$ cat src/rtl/dcache_pkg.sv
// Shared definitions for the dcache flush engine.
// Holds the tag-entry layout ({dirty, valid, tag}), the field-extract helpers
// and the flush FSM state encoding.
package dcache_pkg;

  localparam int TAG_DIRTY_BIT = 21;
  localparam int TAG_VALID_BIT = 20;
  localparam int TAG_W         = 20;
  localparam int INDEX_W       = 6;
  localparam int LINE_OFFSET_W = 6;
  localparam int TAG_ENTRY_W   = TAG_W + 2;

  typedef enum logic [2:0] {
    ST_IDLE = 3'd0,
    ST_RD   = 3'd1,
    ST_CHK  = 3'd2,
    ST_WB   = 3'd3,
    ST_UPD  = 3'd4,
    ST_NEXT = 3'd5,
    ST_DONE = 3'd6
  } flush_state_e;

  function automatic logic entry_dirty(input logic [TAG_ENTRY_W-1:0] e);
    return e[TAG_DIRTY_BIT];
  endfunction

  function automatic logic entry_valid(input logic [TAG_ENTRY_W-1:0] e);
    return e[TAG_VALID_BIT];
  endfunction

  function automatic logic [TAG_W-1:0] entry_tag(input logic [TAG_ENTRY_W-1:0] e);
    return e[TAG_W-1:0];
  endfunction

endpackage

$ cat src/rtl/dcache_flush_engine.sv
// dcache_flush_engine: walks every tag RAM entry, requests a writeback for
// each valid+dirty line, then rewrites the entry clean (or invalid when the
// sweep was started in invalidate mode).
//
// Ports:
//   clk_i, rst_i          clock, synchronous active-high reset
//   flush_start_i         start a sweep (sampled in IDLE only)
//   flush_inv_i           invalidate mode, latched with start
//   busy_o, done_o        sweep in progress / one-cycle end-of-sweep pulse
//   tag_addr_o            tag RAM address {tag, index, 0}
//   tag_rdata_i           tag RAM read data {dirty, valid, tag}, 1-cycle latency
//   tag_wr_en_o           tag RAM write enable
//   tag_dirty_o/valid_o   tag RAM write data flags
//   wb_req_o, wb_addr_o   line writeback request and line address
//   wb_ack_i              writeback complete (only honoured while requesting)
//   flushed_cnt_o         lines written back in the last sweep
//
// Build option: define DCACHE_FLUSH_PERF_EN to enable the flushed-line
// counter; otherwise flushed_cnt_o is tied to zero.
module dcache_flush_engine #(
  parameter int TAG_COUNT     = 64,
  parameter int ADDR_WIDTH    = 32,
  parameter int LINE_OFFSET_W = 6
) (
  input  logic                        clk_i,
  input  logic                        rst_i,
  input  logic                        flush_start_i,
  input  logic                        flush_inv_i,
  output logic                        busy_o,
  output logic                        done_o,
  output logic [ADDR_WIDTH-1:0]       tag_addr_o,
  input  logic [21:0]                 tag_rdata_i,
  output logic                        tag_wr_en_o,
  output logic                        tag_dirty_o,
  output logic                        tag_valid_o,
  output logic                        wb_req_o,
  output logic [ADDR_WIDTH-1:0]       wb_addr_o,
  input  logic                        wb_ack_i,
  output logic [$clog2(TAG_COUNT):0]  flushed_cnt_o
);
  import dcache_pkg::*;

  localparam int IDX_W = $clog2(TAG_COUNT);

  function automatic logic [ADDR_WIDTH-1:0] line_addr(input logic [TAG_W-1:0] tag,
                                                      input logic [IDX_W-1:0] idx);
    return (ADDR_WIDTH'(tag) << (LINE_OFFSET_W + IDX_W)) |
           (ADDR_WIDTH'(idx) << LINE_OFFSET_W);
  endfunction

  flush_state_e       r_state;
  flush_state_e       w_next;
  logic [IDX_W-1:0]   r_index;
  logic               r_inv;
  logic [TAG_W-1:0]   r_tag;
  logic               w_dirty;
  logic               w_valid;
  logic               w_last;

  assign w_dirty = entry_dirty(tag_rdata_i);
  assign w_valid = entry_valid(tag_rdata_i);
  assign w_last  = (r_index == IDX_W'(TAG_COUNT - 1));

  // State register
  always_ff @(posedge clk_i) begin
    if (rst_i) r_state <= ST_IDLE;
    else       r_state <= w_next;
  end

  // Next-state logic
  always_comb begin
    w_next = r_state;
    case (r_state)
      ST_IDLE: if (flush_start_i) w_next = ST_RD;
      ST_RD:   w_next = ST_CHK;
      ST_CHK: begin
        // Invalid entries are skipped even if their dirty bit is set.
        if (w_valid && w_dirty)     w_next = ST_WB;
        else if (w_valid && r_inv)  w_next = ST_UPD;
        else                        w_next = ST_NEXT;
      end
      ST_WB:   if (wb_ack_i) w_next = ST_UPD;
      ST_UPD:  w_next = ST_NEXT;
      ST_NEXT: w_next = w_last ? ST_DONE : ST_RD;
      ST_DONE: w_next = ST_IDLE;
      default: w_next = ST_IDLE;
    endcase
  end

  // Sweep control: index and latched mode
  always_ff @(posedge clk_i) begin
    if (rst_i) begin
      r_index <= '0;
      r_inv   <= 1'b0;
    end else if (r_state == ST_IDLE && flush_start_i) begin
      r_index <= '0;
      r_inv   <= flush_inv_i;
    end else if (r_state == ST_NEXT && !w_last) begin
      r_index <= r_index + 1'b1;
    end
  end

  // Captured tag is data only; it is consumed solely in WB/UPD after CHK.
  always_ff @(posedge clk_i) begin
    if (r_state == ST_CHK) r_tag <= entry_tag(tag_rdata_i);
  end

  // Output logic
  always_comb begin
    busy_o      = (r_state != ST_IDLE);
    done_o      = 1'b0;
    tag_addr_o  = '0;
    tag_wr_en_o = 1'b0;
    tag_dirty_o = 1'b0;
    tag_valid_o = 1'b0;
    wb_req_o    = 1'b0;
    wb_addr_o   = '0;
    case (r_state)
      // Address stays on the index through CHK/WB so read data is stable.
      ST_RD, ST_CHK: tag_addr_o = line_addr('0, r_index);
      ST_WB: begin
        tag_addr_o = line_addr('0, r_index);
        wb_req_o   = 1'b1;
        wb_addr_o  = line_addr(r_tag, r_index);
      end
      ST_UPD: begin
        // Suppress the write if reset lands on the update cycle.
        tag_wr_en_o = !rst_i;
        tag_addr_o  = line_addr(r_tag, r_index);
        tag_valid_o = !r_inv;
      end
      ST_DONE: done_o = 1'b1;
      default: ;
    endcase
  end

`ifdef DCACHE_FLUSH_PERF_EN
  logic [IDX_W:0] r_flushed_cnt;

  always_ff @(posedge clk_i) begin
    if (rst_i)                                      r_flushed_cnt <= '0;
    else if (r_state == ST_IDLE && flush_start_i)   r_flushed_cnt <= '0;
    else if (r_state == ST_WB && wb_ack_i)          r_flushed_cnt <= r_flushed_cnt + 1'b1;
  end

  assign flushed_cnt_o = r_flushed_cnt;
`else
  assign flushed_cnt_o = '0;
`endif

endmodule

$ cat config.mk
export PLATFORM = ihp-sg13g2
export DESIGN_NAME = dcache_flush_engine
export DESIGN_NICKNAME = d
export VERILOG_FILES = /design/src/rtl/dcache_pkg.sv /design/src/rtl/dcache_flush_engine.sv
export SDC_FILE = /design/constraint.sdc
export NUM_CORES = 1
export LEC_CHECK = 0
export BUFFER_PORTS_ARGS = -buffer_cell sg13g2_buf_2
export CAP_MARGIN = 25
export CORE_ASPECT_RATIO = 1.5
export CORE_MARGIN = 18
export CORE_UTILIZATION = 47
export CTS_CLUSTER_DIAMETER = 60
export DETAILED_ROUTE_END_ITERATION = 12
export GPL_TIMING_DRIVEN = 0
export PLACE_DENSITY = 0.81
export SLEW_MARGIN = 40
export SYNTH_ARGS = -nofsm -noshare
export SYNTH_HDL_FRONTEND = slang
export SYNTH_SLANG_ARGS = --single-unit
$ cat constraint.sdc
create_clock -name clk_i -period 1.14 [get_ports clk_i]
set_input_delay 0.057 -clock clk_i [delete_from_list [all_inputs] [get_ports clk_i]]
set_output_delay 0.057 -clock clk_i [all_outputs]
set_load 0.005 [all_outputs]
==> reports/metrics.csv, run 1 <==
stage,metric,value,unit
floorplanning,nWellTaps,0,
clock_tree,cts.sinks,30,
clock_tree,clk_path_buf_depth,2,
power_and_ir_drop,power_density,694,mW/mm^2
layout,layout_commonest_cell,buf_2,
setup_path,cp-startpoint,r_state[2],
layout,final_cell_mix,"buf_2, and2_1, buf_1",
setup_path,crit_chain,buf_2 -> nor2_2 -> and2_2 -> buf_8 -> buf_16 -> and2_1 -> buf_2,
setup_path,crit_path_top_delay_cell,dfrbpq_2,
clock_tree,htree_levels,3,
floorplanning,fp.dieArea,0.0144,sq mm
clock_tree,cts-buffers-inserted,9,
setup_path,worst-r2r-cell-count,5,
synth,synthMuxAreaShare,12.7,%
timing,worst_slew_pin_slew,177,ps
job,maxCapViolCount,0,
setup_path,worst_setup_path_start_kind,flip-flop,
synth,synthDistinctLibCells,30,
timing,fmax,0.889,GHz
global_route,overflow,0,
setup_path,worst-path-stages,7,
setup_path,reg2reg_slack,70,ps
timing,hold_violations,0,
global_route,grt_use_total,8.14,%
setup_path,crit_type,flip-flop to output port,
setup_path,cp_max_fo,8,
timing,slew_headroom,93.0,%
setup_path,reg2reg_to,r_tag[4],
timing,grt_setup_unrepaired,yes,
setup_path,r2r_start,r_state[1],
synth,synth-compound-area-share,4.98,%
layout,syn_to_final_growth,53.1,%
synth,synth_comb_area_leader,simple AND/OR/NAND/NOR gates,
layout,fin_nets,391,
global_route,grt_pass1_vias,1777,
setup_path,critical-path-top-delay-family,buffers and inverters,
min_path,holdCritPathClass,primary input to flip-flop,
power_and_ir_drop,peakVddDrop,6.52,mV
timing,finalSetupTns,0,ps
layout,diodes,0,
floorplanning,die_width,104,um
clock_tree,cts_root_buf,buf_4,
floorplanning,fp.dieH,138,um
timing,drv_fanout,0,
synth,synthXorXnorAreaFrac,0.885,%
global_route,grt_first_pass_wirelength,12.5,mm
detailed_routing,via_count,1729,
timing,min_period,1130,ps
synth,yosys_register_bits,30,
synth,seq_area_frac_synth,44.8,%
detailed_routing,wl,8.41,mm
setup_path,crit_path_end_kind,output port,
detailed_routing,drt-vias-per-instance,4.75,
synth,synth_simple_gate_area_share,25.3,%
status,outcome,finished clean,
placed_design,dpl.hpwl,6.37,mm
clock_tree,cts_tree,built,
synth,synth_warnings,1,
timing,finalCritPeriodShare,98.7,%
global_route,grt_max_degree,9,
floorplanning,core_area,0.00665,sq mm
placed_design,routabilityCongestion,0.531,
detailed_routing,drc,0,
detailed_routing,firstDrtPassIters,4,
setup_path,critPathArrivalTime,1070,ps
clock_tree,worstSkewPairLatency,220,ps
power_and_ir_drop,p_leak,148,nW
timing,slew_violations,0,
placed_design,port_buffers,83,
setup_path,crit_buf_inv,4,
timing,worst_clock_skew,3.46,ps
layout,drive_gt1_share,34.1,%
layout,final_util,75.5,%
min_path,worstHoldPathCells,3,
floorplanning,row_count,26,
detailed_routing,drtAntennaViolNets,0,
detailed_routing,drt_iter0_drc,101,
setup_path,crit_end,wb_addr_o[16],
timing,setup_viol,0,
setup_path,max_stage_delay,200,ps
setup_path,crit_top_cell,buf_2,
clock_tree,cts.clk_slew.worst_paths,40,ps
setup_path,required,1080,ps
synth,syn_area_per_cell,16.5,sq um
detailed_routing,wl_per_cell,23.1,um
synth,synth_area,0.00328,sq mm
global_route,antenna_found_initial,0,
synth,synthCells,199,
floorplanning,pin_count,104,
floorplanning,start_util,49.3,%
report_power, final:
part / total, mW / switching [mW] / internal [mW]
logic: 0.818 / 0.296 / 0.522
registers: 2.11 / 0.181 / 1.93
clock network: 0.550 / 0.257 / 0.293
total: 3.48 / 0.734 / 2.75
per-layer routing:
metal | wire length (um) | GRT usage, % | part of all wire, % | up-vias
Metal5 | 0 | 0 | 0 | -
Metal4 | 44 | 0 | 0.52 | 0
Metal3 | 3460 | 11.5 | 41 | 12
Metal2 | 4900 | 22.4 | 58 | 781
Metal1 | - | - | - | 936
worst min-delay path by stage:
stage | end | slack, ps | from
after floorplan | r_inv | 110 | rst_i
after global placement | r_inv | 220 | rst_i
after detailed placement | r_inv | 220 | rst_i
after CTS | r_inv | 10 | flush_inv_i
after global routing | r_inv | 3 | flush_inv_i
final | r_inv | 20 | flush_inv_i
synthesized netlist by cell type:
cell	n	area share [%]
and2_1	60	17
dfrbpq_1	30	45
mux2_1	23	13
buf_1	20	4.4
a21oi_1	8	2.2
nor2_1	8	1.8
inv_1	7	1.2
buf_2	6	1.7
a21o_1	3	1.2
buf_8	3	2.2
nand2_1	3	0.66
nand3_1	3	0.83
nor2b_1	3	0.83
a221oi_1	2	0.89
and3_1	2	0.77
nor2b_2	2	0.77
nor3_1	2	0.55
xnor2_1	2	0.89
a21oi_2	1	0.44
and4_1	1	0.44
buf_16	1	1.4
nand2b_1	1	0.28
nand3b_1	1	0.39
nand4_1	1	0.33
nor3_2	1	0.50
nor4_1	1	0.33
o21ai_1	1	0.28
or2_1	1	0.28
tiehi	1	0.22
tielo	1	0.22
state kept, by name, summed over array words and instances (netlist names):
register,cells
r_state,3
r_inv,1
r_index,6
r_tag,20
layout make-up:
class	instances	area (sq um)
inverters	7	39.9
clock inverters	2	10.9
multi-input cells	130	1450
flip-flops and latches	30	1480
fillers	288	1630
repair buffers	109	1200
plain buffers	27	354
clock buffers	9	131
tie cells	50	363
per-stage QoR:
step | setup slack (ps) | hold WS [ps] | power (mW) | cell area (sq um) | cells
5_1_grt | -72.4 | 3.43 | 3.67 | 5020 | 364
3_5_place_dp | -277 | 222 | 2.78 | 4450 | 340
3_3_place_gp | 56.7 | 222 | 2.73 | 4380 | 330
4_1_cts | -4.28 | 12.1 | 3.44 | 4950 | 357
2_1_floorplan | 226 | 110 | 2.54 | 3630 | 247
6_report | 15.0 | 17.1 | 3.48 | 5020 | 364
cells by family (layout without fill, tap and decap cells):
family	Yosys count	after routing
flip-flops	30	30
AND/OR/NAND/NOR	90	90
other	2	50
multiplexers	23	23
XOR/XNOR	2	2
AO/OA/AOI/OAI	15	15
buffers and inverters	37	154
worst reg2reg max path, stage delays in order, from the launching register on:
cell and delay [ps]:
dfrbpq_2 230, nor2b_1 140, nor2b_2 180, buf_8 110, buf_4 120, mux2_1 180
repair_timing:
item / CTS / global route
endpoints found under the setup margin: 77 / 63
endpoints found under the hold margin: 1 / 0
pin swaps: 4 / 5
gates resized for setup: 42 / 6
hold buffers: 1 / 0
setup buffers: 8 / 9
No activity file was read; power rests on OpenSTA's default activity.
==> inputs of run 2 (changes only) <==
CORE_MARGIN = 24   (was 18)
clock period = 1.1 ns   (was 1.14 ns; I/O delays follow)
==> reports/metrics.csv, run 2 (synthesis results as in run 1) <==
stage,metric,value,unit
layout,multi_input_comb_area,0.00146,sq mm
timing,slew_violations,0,
timing,drv_fanout,0,
setup_path,required,1040,ps
timing,setup_viol,24,
status,violations,negative setup slack,
timing,hold_violations,0,
placed_design,routabilityCongestion,0.557,
clock_tree,worstSkewPairLatency,220,ps
min_path,holdCritPathClass,primary input to flip-flop,
floorplanning,fp.dieArea,0.0175,sq mm
job,maxCapViolCount,0,
placed_design,dpl_cell_area,0.00445,sq mm
clock_tree,cts.clk_slew.worst_paths,40,ps
power_and_ir_drop,peakVddDrop,6.83,mV
clock_tree,htree_levels,3,
floorplanning,core_area,0.00670,sq mm
detailed_routing,drtAntennaViolNets,0,
clock_tree,clk_path_buf_depth,2,
power_and_ir_drop,power_frac_seq,60.0,%
placed_design,port_buffers,83,
placed_design,dpl.hpwl,7.06,mm
global_route,antenna_found_initial,0,
power_and_ir_drop,combPwrFrac,24.5,%
setup_path,crit_type,flip-flop to output port,
setup_path,worst_setup_path_start_kind,flip-flop,
layout,fin_nets,402,
power_and_ir_drop,p_leak,147,nW
detailed_routing,wl_per_cell,24.6,um
clock_tree,cts.sinks,30,
timing,setup_slack,-22.9,ps
timing,min_period,1120,ps
layout,largest_register_ffs,20,
detailed_routing,drt_iter0_drc,150,
global_route,grt_use_total,7.07,%
detailed_routing,wl,9.23,mm
power_and_ir_drop,power_density,706,mW/mm^2
timing,grt_setup_unrepaired,yes,
global_route,overflow,0,
timing,finalCritPeriodShare,102,%
layout,syn_to_final_growth,58.0,%
layout,final_util,77.3,%
floorplanning,pin_count,104,
status,outcome,"finished, violations left",
floorplanning,start_util,48.9,%
detailed_routing,wl_metal3,3.74,mm
detailed_routing,drt-vias-per-instance,4.69,
setup_path,crit_path_end_kind,output port,
layout,regArea,0.00148,sq mm
clock_tree,cts-buffers-inserted,9,
clock_tree,cts_tree,built,
timing,worst_slew_pin_slew,173,ps
setup_path,reg2reg_slack,30,ps
detailed_routing,wl_metal2,5.27,mm
global_route,grt_max_degree,9,
detailed_routing,route.metal4.wl,216,um
layout,diodes,0,
power_and_ir_drop,netSwitchingFraction,21.3,%
timing,worst_clock_skew,5.59,ps
layout,fin_area,0.00518,sq mm
timing,fmax,0.891,GHz
setup_path,cp_max_fo,8,
floorplanning,nWellTaps,0,
layout,top_regs,"r_tag: 20 flops, r_index: 6 flops, r_state: 3 flops",
setup_path,critPathArrivalTime,1070,ps
global_route,grt_first_pass_wirelength,12.8,mm
layout,layout_commonest_cell,buf_2,
clock_tree,cts_root_buf,buf_4,
layout,largest_register,r_tag,
power_and_ir_drop,intPower,2.88,mW
detailed_routing,firstDrtPassIters,4,
floorplanning,die_width,116,um
timing,slew_headroom,93.1,%
layout,drive_gt1_share,34.4,%
power_and_ir_drop,pwr-share-clk,15.5,%
floorplanning,row_count,26,
detailed_routing,drc,0,
global_route,grt_pass1_vias,1697,
layout,final_cell_mix,"buf_2, and2_1, buf_1",
power_and_ir_drop,switching_power,0.779,mW
floorplanning,fp.dieH,150,um
detailed_routing,via_count,1757,
layout,fillCellCount,277,
## run 2: cell types whose count changed in the layout (fill, tap and decap cells not counted)
cell	change
buf_1	+6
dlygate4sd3_1	+3
nor2b_1	-2
nor2b_2	+2
a21o_1	-1
a21o_2	+1
buf_16	+1
buf_2	+1
inv_2	-1
inv_4	+1
## run 2: worst max-delay path: stages (launching register included)
cell and delay, ps:
dfrbpq_2 210, buf_2 80, nor2_2 50, and2_2 120, buf_8 90, buf_16 70, buf_16 60, and2_1 90
buf_2 80
## run 2: layout make-up
class	instances	area share [%]
Sequential cell	30	28.5
Multi-Input combinational cell	130	28.2
Buffer	27	7.25
Clock buffer	9	2.52
Timing Repair Buffer	120	25.5
Tie cell	50	7.01
Inverter	7	0.841
Clock inverter	2	0.210
## run 2: metal layers
layer / GRT usage (%) / vias up / part of all wire (%)
Metal5: 0 / - / 0
Metal4: 0 / 0 / 2.3
Metal3: 10.3 / 40 / 40
Metal2: 19.2 / 763 / 57
Metal1: - / 954 / -
## run 2: repair_timing
item,CTS,global route
gates resized for setup,46,11
setup endpoints to repair,78,75
setup buffers,10,14
hold endpoints to repair,1,3
pin swaps,4,4
hold buffers,1,3
## run 2: through the flow
stage | TNS [ps] | worst slack, ps | total power [mW] | hold slack (ps) | std cells
3_3_place_gp | 0 | 20.5 | 2.83 | 218 | 330
2_1_floorplan | 0 | 186 | 2.63 | 108 | 247
5_1_grt | -3920 | -97.2 | 3.83 | 6.57 | 375
3_5_place_dp | -12090 | -302 | 2.89 | 226 | 340
6_report | -224 | -22.9 | 3.66 | 25.9 | 375
4_1_cts | -545 | -26.1 | 3.58 | 6.43 | 359
## run 2: worst paths after layout
kind / startpoint / end / cells after the start
setup / recovery: r_state[2] / wb_addr_o[15] / 8
hold / removal: tag_rdata_i[12] / r_tag[12] / 2
setup reg to reg: r_state[1] / r_tag[4] / 5
hold reg to reg: r_tag[12] / r_tag[12] / 1
## run 2: power groups by stage
| stage | Sequential, mW | Combinational, mW | Clock [mW] |
|---|---|---|---|
| final | 2.19 | 0.896 | 0.567 |
| after global routing | 2.23 | 0.978 | 0.628 |
| after CTS | 2.17 | 0.833 | 0.578 |
| after detailed placement | 2.18 | 0.705 | 0 |
| after global placement | 2.17 | 0.665 | 0 |
| after floorplan | 2.13 | 0.497 | 0 |
